File: src/rtl/rle_encoder.sv
// rtl/rle_encoder.sv - byte-stream run-length encoder emitting LSB-aligned variable-length codes
module rle_encoder #(
    parameter int CNT_W = 6
) (
    input  logic        clk,
    input  logic        rst,
    input  logic [7:0]  byte_in,
    input  logic        byte_valid,
    input  logic        byte_last,
    output logic        byte_ready,
    output logic [63:0] code_out,
    output logic [6:0]  code_bits,
    output logic        code_valid,
    output logic        msg_fin
);

    // len must hold MAXRUN = 2^CNT_W + 1, which fits in CNT_W + 1 bits for CNT_W >= 1
    localparam int                LEN_W  = CNT_W + 1;
    localparam logic [LEN_W-1:0]  MAXRUN = LEN_W'((1 << CNT_W) + 1);
    localparam logic [LEN_W-1:0]  LEN_ONE = LEN_W'(1);

    typedef enum logic [1:0] {
        S_IDLE  = 2'd0,
        S_RUN   = 2'd1,
        S_FLUSH = 2'd2,
        S_FIN   = 2'd3
    } state_t;

    state_t            state_q;
    logic [7:0]        cur_q;
    logic [LEN_W-1:0]  len_q;
    logic [63:0]       code_out_q;
    logic [6:0]        code_bits_q;
    logic              code_valid_q;
    logic              msg_fin_q;

    logic              accept;
    logic              same_byte;
    logic              run_full;
    logic [63:0]       pend_code_d;
    logic [6:0]        pend_bits_d;
    logic [LEN_W-1:0]  len_inc_d;

    // Literal for a lone byte, otherwise a run token carrying (len - 2) above the byte
    function automatic logic [63:0] run_code(input logic [7:0] b, input logic [LEN_W-1:0] l);
        logic [CNT_W-1:0] field;
        field = CNT_W'(l - LEN_W'(2));
        if (l == LEN_ONE) begin
            run_code = 64'({b, 1'b0});
        end else begin
            run_code = 64'({field, b, 1'b1});
        end
    endfunction

    function automatic logic [6:0] run_bits(input logic [LEN_W-1:0] l);
        if (l == LEN_ONE) begin
            run_bits = 7'd9;
        end else begin
            run_bits = 7'(9 + CNT_W);
        end
    endfunction

    assign byte_ready  = !rst && ((state_q == S_IDLE) || (state_q == S_RUN));
    assign accept      = byte_valid && byte_ready;
    assign same_byte   = (byte_in == cur_q);
    assign run_full    = (len_q == MAXRUN);
    assign pend_code_d = run_code(cur_q, len_q);
    assign pend_bits_d = run_bits(len_q);
    assign len_inc_d   = len_q + LEN_ONE;

    assign code_out    = code_out_q;
    assign code_bits   = code_bits_q;
    assign code_valid  = code_valid_q;
    assign msg_fin     = msg_fin_q;

    // Message FSM: tracks the pending run and registers every emitted code and the finish pulse
    always_ff @(posedge clk) begin
        if (rst) begin
            state_q      <= S_IDLE;
            cur_q        <= '0;
            len_q        <= '0;
            code_out_q   <= '0;
            code_bits_q  <= '0;
            code_valid_q <= 1'b0;
            msg_fin_q    <= 1'b0;
        end else begin
            // Outputs are single-cycle pulses; idle cycles present all-zero code fields
            code_out_q   <= '0;
            code_bits_q  <= '0;
            code_valid_q <= 1'b0;
            msg_fin_q    <= 1'b0;

            case (state_q)
                S_IDLE: begin
                    if (accept) begin
                        cur_q   <= byte_in;
                        len_q   <= LEN_ONE;
                        state_q <= byte_last ? S_FLUSH : S_RUN;
                    end
                end

                S_RUN: begin
                    if (accept) begin
                        if (same_byte && !run_full) begin
                            len_q <= len_inc_d;
                        end else begin
                            // Either the byte changed or the run hit its longest encodable length
                            code_out_q   <= pend_code_d;
                            code_bits_q  <= pend_bits_d;
                            code_valid_q <= 1'b1;
                            cur_q        <= byte_in;
                            len_q        <= LEN_ONE;
                        end
                        state_q <= byte_last ? S_FLUSH : S_RUN;
                    end
                end

                S_FLUSH: begin
                    code_out_q   <= pend_code_d;
                    code_bits_q  <= pend_bits_d;
                    code_valid_q <= 1'b1;
                    state_q      <= S_FIN;
                end

                S_FIN: begin
                    msg_fin_q <= 1'b1;
                    cur_q     <= '0;
                    len_q     <= '0;
                    state_q   <= S_IDLE;
                end

                default: begin
                    state_q <= S_IDLE;
                end
            endcase
        end
    end

endmodule

File: config.mk
export PLATFORM = ihp-sg13g2
export DESIGN_NAME = rle_encoder
export DESIGN_NICKNAME = d
export VERILOG_FILES = /design/src/rtl/rle_encoder.sv
export SDC_FILE = /design/constraint.sdc
export NUM_CORES = 1
export LEC_CHECK = 0
export BUFFER_PORTS_ARGS = -buffer_cell sg13g2_buf_2
export CAP_MARGIN = 20
export CORE_MARGIN = 25
export CORE_UTILIZATION = 45
export DETAILED_ROUTE_END_ITERATION = 6
export GPL_TIMING_DRIVEN = 0
export PLACE_DENSITY = 0.74
export SLEW_MARGIN = 5
export SYNTH_ARGS = -nofsm -noshare
export SYNTH_HDL_FRONTEND = slang
export SYNTH_SLANG_ARGS = --single-unit
File: constraint.sdc
create_clock -name clk -period 1.65 [get_ports clk]
set_input_delay 0.2475 -clock clk [delete_from_list [all_inputs] [get_ports clk]]
set_output_delay 0.2475 -clock clk [all_outputs]
set_load 0.005 [all_outputs]
==> out/qor.yml, run 1 <==
comb_power_share_pct: 10.8
wl_per_cell_um: 19.5
synth-compound-area-share_pct: 3.37
crit_fanout: 8
clock.fmax_mhz: 640
rsz0062_at_grt: "false"
ys_top_cells_by_area: "dfrbpq_1 (48%), buf_1 (12%), and2_1 (5.3%)"
ctsResizeCount: 0
metal2_length_mm: 3.73
power.share.clock_pct: 22.9
max_slew_margin_pct: 87.5
slew_viol_final: 0
fin_nets: 356
swShare_pct: 17.0
status: "finished clean"
area_growth_syn_to_layout_pct: 32.2
io_buffers: 33
syn_area_um2: 3450
hpwl_mm: 5.70
fp.dieW_um: 138
reg2reg_slack_ns: 0.09
yosysWarnings: 1
cts_setup_buffers: 0
final_cell_mix: "buf_1 (62), tielo (52), buf_2 (34), dfrbpq_1 (34), tiehi (34)"
gp_congestion: 0.545
io_pins: 86
internal_power_uw: 1460
vdd_ir_drop_max_mv: 3.00
vias: 1423
p_leak_uw: 0.186
min-delay-path-class: "primary input to flip-flop"
p_seq_share_pct: 66.3
synth.distinct_cells: 30
fp.dieArea_um2: 18900
cts.clk_slew.worst_paths_ns: 0.04
critPathKind: "flip-flop to flip-flop"
grt_pass1_vias: 1500
setup_viol: 0
yosys.area.top_type_share_pct: 48.3
postRouteAntennaNets: 0
wl_metal3_mm: 2.98
grt_pass1_wl_mm: 10.6
insertedDiodeCount: 0
synthCells: 211
synthSimpleGateAreaFrac_pct: 21.0
drc_errors: 0
drv_fanout: 0
setup.worst_path.start_class: "flip-flop"
clk_latency_ns: 0.22
hold_viol_final: 0
synth_comb_area_leader: "simple AND/OR/NAND/NOR gates"
via_per_inst: 4.09
cts.root.buffer_cell: "buf_4"
overflow: 0
cts_tree: "built"
wirelength_mm: 6.79
cts_buffers: 9
antenna_found_initial: 0
grtUsageTotal_pct: 5.16
tightest_slew_ns: 0.312
fin_util_pct: 63.1
finalCritPeriodShare_pct: 94.8
synth_xor_area_share_pct: 6.74
fin_tns_setup_ns: 0
die_h_um: 138
routed-wl-metal4_um: 80
synth_area_per_cell_um2: 16.3
p_switching_uw: 300
maxCapViolCount: 0
cp.required_ns: 1.75
grt_max_degree: 9
nWellTaps: 0
finClkSkew_ns: 0.00522
core_area_um2: 7220
ys_seq_area_share_pct: 48.3
numClockSinks: 34
synth_top_cell_by_area: "dfrbpq_1"
cp-end-kind: "flip-flop"
top_layer: "Metal4"
critPathArrivalTime_ns: 1.67
synth-seq-cells: 34
fp-row-count: 22
dr.pass1.iters: 4
postCtsHoldBufs: 0
max-clock-path-buffers: 2
min_period_ns: 1.56
muxShareOfSynthArea_pct: 3.84
dr.first_iter.drc_count: 68
drive_above_1_share_pct: 16.4
initial_core_util_pct: 47.7
whs_ns: 0.233
cellPowerDensity_nw_per_um2: 386
htree_levels: 3
final_common_cell: "buf_1"
[worst max-delay path, cell delays in order (launching register included)]
cell and delay (ns):
dfrbpq_1 0.19, buf_8 0.08, buf_1 0.13, nor2_1 0.13, a22oi_1 0.11, buf_8 0.11, nor2_2 0.15, buf_8 0.12
buf_1 0.21, mux2_1 0.22
[cell usage after synthesis]
master and n:
a21oi_1 2, a221oi_1 1, a22oi_1 1, and2_1 20
and3_1 8, and4_2 1, buf_1 57, buf_2 1
buf_8 5, dfrbpq_1 34, inv_1 4, mux2_1 4
mux2_2 3, nand2_1 6, nand2b_1 4, nand3_1 1
nand3b_1 1, nand4_1 2, nor2_1 3, nor2_2 2
nor2b_1 12, nor2b_2 1, nor3_1 9, nor4_1 1
nor4_2 2, o21ai_1 8, tiehi 1, tielo 1
xnor2_1 7, xor2_1 9
[power groups by stage]
stage               sequential (µW)  clock, µW  combinational [µW]
detailed placement             1180          0                 180
floorplan                      1180          0                 130
CTS                            1170        417                 181
finish                         1170        402                 190
global route                   1170        457                 219
global placement               1180          0                 172
[registers in the layout (all words and copies together) (netlist names)]
name / flops
code_bits: 1
code_out: 15
cur_q: 8
len_q: 7
msg_fin: 1
state_q: 2
[layout make-up]
type	count	area [µm²]
flip-flops and latches	34	1670
fillers	397	2670
plain buffers	63	541
tie cells	86	624
repair buffers	38	336
multi-input cells	108	1200
inverters	4	21.8
clock inverters	6	32.7
clock buffers	9	131
[path summary, 6_finish.rpt]
| check | cells past startpoint | endpoint | start |
|---|---|---|---|
| setup reg to reg | 9 | cur_q[6] | state_q[1] |
| setup / recovery | 9 | cur_q[6] | state_q[1] |
| hold reg to reg | 1 | code_out[7] | cur_q[6] |
| hold / removal | 3 | cur_q[0] | byte_in[0] |
[per-layer routing]
metal / global-route usage [%] / up-vias
Metal1: - / 844
Metal2: 13.2 / 564
Metal3: 8.05 / 15
Metal4: 0 / 0
Metal5: 0 / -
[per-stage QoR]
stage / cells / instance area (µm²) / setup WS, ns / total power [µW]
floorplan: 295 / 4060 / 0.555 / 1310
global placement: 328 / 4360 / 0.363 / 1350
detailed placement: 333 / 4390 / 0.108 / 1360
CTS: 348 / 4560 / 0.0855 / 1760
global route: 348 / 4560 / 0.0121 / 1840
finish: 348 / 4560 / 0.0865 / 1760
[kinds of logic after synthesis]
family,Yosys count
xor gates and xnor gates,16
other,2
buffers and inverters,67
DFF,34
muxes,7
AOI/OAI and AO/OA,12
and+or+nand+nor,73
Note: power is estimated with default switching activity, not from simulation.
==> inputs of run 2 (changes only) <==
--- a/config.mk
+++ b/config.mk
@@ -6,7 +6,6 @@
 export NUM_CORES = 1
 export LEC_CHECK = 0
 export BUFFER_PORTS_ARGS = -buffer_cell sg13g2_buf_2
-export CAP_MARGIN = 20
 export CORE_MARGIN = 25
 export CORE_UTILIZATION = 45
 export DETAILED_ROUTE_END_ITERATION = 6
==> constraint.sdc (replaced) <==
create_clock -name clk -period 1.5 [get_ports clk]
set_input_delay 0.225 -clock clk [delete_from_list [all_inputs] [get_ports clk]]
set_output_delay 0.225 -clock clk [all_outputs]
set_load 0.005 [all_outputs]
==> out/qor.yml, run 2 (synthesized netlist as in run 1, its figures left out) <==
multi_input_comb_area_um2: 1200  # unchanged
core_area_um2: 7220  # unchanged
vias: 1424  # was 1423
cts_buffers: 9  # unchanged
max-clock-path-buffers: 2  # unchanged
power.share.clock_pct: 22.9  # about the same
vdd_ir_drop_max_mv: 3.48  # was 3.00 mV
maxCapViolCount: 0  # unchanged
fp.dieW_um: 138  # unchanged
clk_latency_ns: 0.22  # about the same
htree_levels: 3  # unchanged
p_leak_uw: 0.185  # was 0.186 µW
cp_top_family: "buffers and inverters"  # unchanged
cts.root.buffer_cell: "buf_4"  # unchanged
min-delay-path-class: "primary input to flip-flop"  # unchanged
drive_above_1_share_pct: 16.9  # was 16.4%
crit_fanout: 8  # unchanged
crit_end: "code_out[4]"  # was cur_q[6]
drv_fanout: 0  # unchanged
finClkSkew_ns: 0.00516  # was 0.00522 ns
slowest_stage: "dfrbpq_1"  # was mux2_1
rsz0062_at_grt: "false"  # unchanged
max_slew_margin_pct: 87.0  # was 87.5%
numClockSinks: 34  # unchanged
comb_power_share_pct: 10.9  # was 10.8%
critPathKind: "flip-flop to flip-flop"  # unchanged
largest_reg_flops: 15  # unchanged
tightest_slew_ns: 0.325  # was 0.312 ns
reg2reg_slack_ns: 0.12  # was 0.09 ns
insertedDiodeCount: 0  # unchanged
overflow: 0  # unchanged
nWellTaps: 0  # unchanged
use_metal2_pct: 13.2  # about the same
p_switching_uw: 331  # was 300 µW
reg2regPathDepth: 10  # was 9
dr.pass1.iters: 4  # unchanged
hold_viol_final: 0  # unchanged
die_h_um: 138  # unchanged
fin_nets: 357  # was 356
internal_power_uw: 1610  # was 1460 µW
initial_core_util_pct: 47.7  # unchanged
grt_pass1_vias: 1509  # was 1500
wirelength_mm: 6.86  # was 6.79 mm
cts_tree: "built"  # unchanged
grt_max_degree: 9  # unchanged
cp-end-kind: "flip-flop"  # unchanged
power.total_uw: 1940  # was 1760 µW
wl_per_cell_um: 19.7  # was 19.5 µm
final_common_cell: "buf_1"  # unchanged
io_pins: 86  # unchanged
postRouteAntennaNets: 0  # unchanged
r2r_start: "state_q[1]"  # unchanged
setup.worst_path.start_class: "flip-flop"  # unchanged
fillers: 398  # was 397
grt-busiest-layer: "Metal2"  # unchanged
cp.required_ns: 1.60  # was 1.75 ns
drc_errors: 0  # unchanged
clock.fmax_mhz: 722  # was 640 MHz
dr.first_iter.drc_count: 80  # was 68
final_cell_mix: "buf_1 (61), tielo (52), buf_2 (36)"  # was buf_1 (62), tielo (52), buf_2 (34), dfrbpq_1 (34), tiehi (34)
hpwl_mm: 5.70  # unchanged
finalCritPeriodShare_pct: 92.3  # was 94.8%
placed_cell_area_um2: 4390  # unchanged
grt_pass1_wl_mm: 10.6  # about the same
swShare_pct: 17.1  # was 17.0%
fin_area_um2: 4570  # was 4560 µm²
dp.cells: 333  # unchanged
antenna_found_initial: 0  # unchanged
gp_congestion: 0.545  # unchanged
crit_chain: "buf_8 -> buf_1 -> nor2_1 -> and2_1 -> nand2_1 -> o21ai_1 -> buf_2 -> buf_8 -> buf_2 -> and2_1"  # was buf_8 -> buf_1 -> nor2_1 -> a22oi_1 -> buf_8 -> nor2_2 -> buf_8 -> buf_1 -> mux2_1
area_growth_syn_to_layout_pct: 32.5  # was 32.2%
status: "finished clean"  # unchanged
min_period_ns: 1.38  # was 1.56 ns
setup_viol: 0  # unchanged
path_buf_inv: 5  # unchanged
via_per_inst: 4.08  # was 4.09
metal3_usage_pct: 8.05  # unchanged
path_depth: 10  # was 9
fin_tns_setup_ns: 0  # unchanged
slew_viol_final: 0  # unchanged
p_seq_share_pct: 66.2  # was 66.3%
io_buffers: 33  # unchanged
gr-usage-metal4_pct: 0  # unchanged
seqCellArea_um2: 1670  # unchanged
critPathArrivalTime_ns: 1.49  # was 1.67 ns
slowest_delay_ns: 0.19  # was 0.22 ns
reg2reg_to: "code_out[4]"  # was cur_q[6]
grtUsageTotal_pct: 5.17  # was 5.16%
fp-row-count: 22  # unchanged
worstSetupStartpoint: "state_q[1]"  # unchanged
fp.dieArea_um2: 18900  # unchanged
cellPowerDensity_nw_per_um2: 424  # was 386 nW/µm²
layoutNonFillerInstCount: 349  # was 348
cts.clk_slew.worst_paths_ns: 0.04  # about the same
whs_ns: 0.207  # was 0.233 ns
## run 2: per-layer routing
| layer | routed length, µm | vias to the layer above |
|---|---|---|
| Metal5 | 0 | - |
| Metal4 | 109 | 0 |
| Metal3 | 3000 | 19 |
| Metal2 | 3750 | 561 |
| Metal1 | - | 844 |
## run 2: metrics by stage
| stage | setup slack [ns] | util [%] |
|---|---|---|
| after detailed placement | -0.0417 | 60.8 |
| after CTS | 0.0301 | 63.1 |
| after global routing | 0.0101 | 63.2 |
| after global placement | 0.230 | 60.3 |
| final | 0.115 | 63.2 |
| after floorplan | 0.408 | - |
## run 2: cell type report
class / count / share of cell area [%]
sequential: 34 / 36.5
clock buffer: 9 / 2.86
timing repair buffer: 39 / 7.59
buffer: 63 / 11.8
inverter: 4 / 0.477
tie: 86 / 13.7
multi-input combinational: 108 / 26.4
clock inverter: 6 / 0.715
## run 2: worst min-delay path by stage
| stage | cells past startpoint | endpoint | startpoint |
|---|---|---|---|
| final | 3 | cur_q[0] | byte_in[0] |
| after global routing | 3 | cur_q[0] | byte_in[0] |
| after CTS | 3 | cur_q[0] | byte_in[0] |
| after detailed placement | 1 | msg_fin | state_q[0] |
| after global placement | 1 | code_out[2] | cur_q[1] |
| after floorplan | 1 | code_out[2] | cur_q[1] |
## run 2: timing repair
| item | CTS | global route |
|---|---|---|
| hold endpoints to repair | 0 | 0 |
| gates cloned | 0 | 0 |
| pin swaps | 0 | 1 |
| hold buffers | 0 | 0 |
| gates resized for setup | 1 | 1 |
| setup buffers | 0 | 1 |
| setup endpoints to repair | 4 | 12 |
## run 2: worst min-delay path: stages
cell      delay (ns)
buf_2           0.06
nand3b_1        0.05
o21ai_1         0.05
## run 2: power by group through the flow
stage	sequential [µW]	combinational, µW	clock (µW)
4_1_cts	1280	200	458
3_3_place_gp	1300	190	0
2_1_floorplan	1300	143	0
6_report	1280	211	445
3_5_place_dp	1300	198	0
5_1_grt	1280	243	503
==> inputs of run 3 (changes only) <==
--- a/config.mk
+++ b/config.mk
@@ -11,6 +11,7 @@
 export DETAILED_ROUTE_END_ITERATION = 6
 export GPL_TIMING_DRIVEN = 0
 export PLACE_DENSITY = 0.74
+export REMOVE_ABC_BUFFERS = 1
 export SLEW_MARGIN = 5
 export SYNTH_ARGS = -nofsm -noshare
 export SYNTH_HDL_FRONTEND = slang
==> out/qor.yml, run 3 (synthesized netlist as in run 1, its figures left out) <==
drc_errors: 0  # unchanged
hold_viol_final: 0  # unchanged
cp-end-kind: "flip-flop"  # unchanged
p_leak_uw: 0.208  # was 0.185 µW
reg2regPathDepth: 7  # was 10
clock.fmax_mhz: 740  # was 722 MHz
io_buffers: 33  # unchanged
cts_tree: "built"  # unchanged
drv_fanout: 0  # unchanged
wirelength_mm: 6.57  # was 6.86 mm
path_buf_inv: 2  # was 5
min_path_cells: 2  # was 3
min_period_ns: 1.35  # was 1.38 ns
fin_nets: 301  # was 357
grtUsageTotal_pct: 4.88  # was 5.17%
fp.dieW_um: 138  # unchanged
internal_power_uw: 1570  # was 1610 µW
cellPowerDensity_nw_per_um2: 464  # was 424 nW/µm²
nWellTaps: 0  # unchanged
dp.cells: 273  # was 333
fp.dieArea_um2: 18900  # unchanged
placed_cell_area_um2: 3870  # was 4390 µm²
finClkSkew_ns: 0.00330  # was 0.00516 ns
initial_core_util_pct: 47.7  # unchanged
dr.first_iter.drc_count: 78  # was 80
grt_pass1_vias: 1405  # was 1509
critPathArrivalTime_ns: 1.45  # was 1.49 ns
slew_viol_final: 0  # unchanged
dr.pass1.iters: 4  # unchanged
p_switching_uw: 322  # was 331 µW
postRouteAntennaNets: 0  # unchanged
largest_reg_flops: 15  # unchanged
tightest_slew_ns: 0.310  # was 0.325 ns
core_area_um2: 7220  # unchanged
cp.required_ns: 1.60  # about the same
setup_viol: 0  # unchanged
cp_top_family: "simple AND/OR/NAND/NOR gates"  # was buffers and inverters
area_growth_syn_to_layout_pct: 18.5  # was 32.5%
power.share.clock_pct: 23.5  # was 22.9%
rsz0062_at_grt: "false"  # unchanged
postCtsHoldBufs: 0  # unchanged
cts_buffers: 9  # unchanged
finalCritPeriodShare_pct: 90.2  # was 92.3%
slowest_stage: "dfrbpq_1"  # unchanged
layoutNonFillerInstCount: 293  # was 349
antenna_found_initial: 0  # unchanged
cts.clk_slew.worst_paths_ns: 0.04  # about the same
fp-row-count: 22  # unchanged
vdd_ir_drop_max_mv: 4.89  # was 3.48 mV
crit_top_cell: "and3_1"
fin_area_um2: 4090  # was 4570 µm²
drive_above_1_share_pct: 18.8  # was 16.9%
hpwl_mm: 5.43  # was 5.70 mm
max-clock-path-buffers: 2  # unchanged
die_h_um: 138  # unchanged
overflow: 0  # unchanged
slowest_delay_ns: 0.26  # was 0.19 ns
crit_fanout: 8  # unchanged
gp_congestion: 0.506  # was 0.545
final_cell_mix: "tielo (52), buf_2 (36), dfrbpq_1 (34), tiehi (34), and2_1 (20)"  # was buf_1 (61), tielo (52), buf_2 (36)
vias: 1267  # was 1424
insertedDiodeCount: 0  # unchanged
grt_max_degree: 9  # unchanged
final_common_cell: "tielo"  # was buf_1
min-delay-path-class: "primary input to flip-flop"  # unchanged
status: "finished clean"  # unchanged
maxCapViolCount: 0  # unchanged
comb_power_share_pct: 8.9  # was 10.9%
wl_per_cell_um: 22.4  # was 19.7 µm
critPathKind: "flip-flop to flip-flop"  # unchanged
setup.worst_path.start_class: "flip-flop"  # unchanged
clk_latency_ns: 0.22  # about the same
numClockSinks: 34  # unchanged
path_depth: 7  # was 10
swShare_pct: 17.0  # was 17.1%
io_pins: 86  # unchanged
htree_levels: 3  # unchanged
max_slew_margin_pct: 87.6  # was 87.0%
crit_chain: "nor2b_2 -> nand4_1 -> and3_1 -> o21ai_1 -> buf_4 -> buf_2 -> and3_1"  # was buf_8 -> buf_1 -> nor2_1 -> and2_1 -> nand2_1 -> o21ai_1 -> buf_2 -> buf_8 -> buf_2 -> and2_1
cts.root.buffer_cell: "buf_4"  # unchanged
p_seq_share_pct: 67.6  # was 66.2%
grt_pass1_wl_mm: 10.0  # was 10.6 mm
via_per_inst: 4.32  # was 4.08
==> run 3: cell types whose count changed in the layout (fill, tap and decap cells not counted), sizes merged <==
cell and change:
buf -56
==> run 3: metrics by stage <==
stage	TNS (ns)	total power (µW)	setup WS (ns)	util, %	hold WS, ns
6_report	0	1900	0.148	56.6	0.136
3_3_place_gp	-1.11	1440	-0.102	52.8	0.283
5_1_grt	0	1980	0.0218	56.6	0.119
2_1_floorplan	0	1390	0.254	-	0.273
4_1_cts	0	1900	0.0477	56.1	0.132
3_5_place_dp	-4.39	1450	-0.314	53.6	0.277
==> run 3: path summary, 6_finish.rpt <==
kind         startpoint           end  slack, ns
max            len_q[0]  code_out[12]       0.15
min                 rst      len_q[4]       0.14
max reg2reg    len_q[0]  code_out[12]       0.15
min reg2reg  state_q[0]       msg_fin       0.29
==> run 3: layout make-up <==
class	instances	area (µm²)
flip-flops and latches	34	1670
fillers	427	3140
clock inverters	6	32.7
multi-input cells	108	1200
tie cells	86	624
inverters	4	21.8
clock buffers	9	131
repair buffers	46	406
==> run 3: power groups by stage <==
stage,registers (µW),clock network (µW),logic [µW]
2_1_floorplan,1300,0,93.2
5_1_grt,1280,505,194
3_3_place_gp,1300,0,141
3_5_place_dp,1300,0,155
4_1_cts,1280,465,157
6_report,1280,445,169
==> run 3: what timing repair did <==
item	4_1_cts	5_1_grt
pin swaps	1	1
gates resized for setup	2	2
endpoints found under the setup margin	7	15
setup buffers	1	4
==> run 3: layer usage <==
metal	up-vias	global-route usage, %	routed length (µm)
Metal1	729	-	-
Metal4	0	0	42
Metal2	530	12.2	3590
Metal5	-	0	0
Metal3	8	7.80	2940
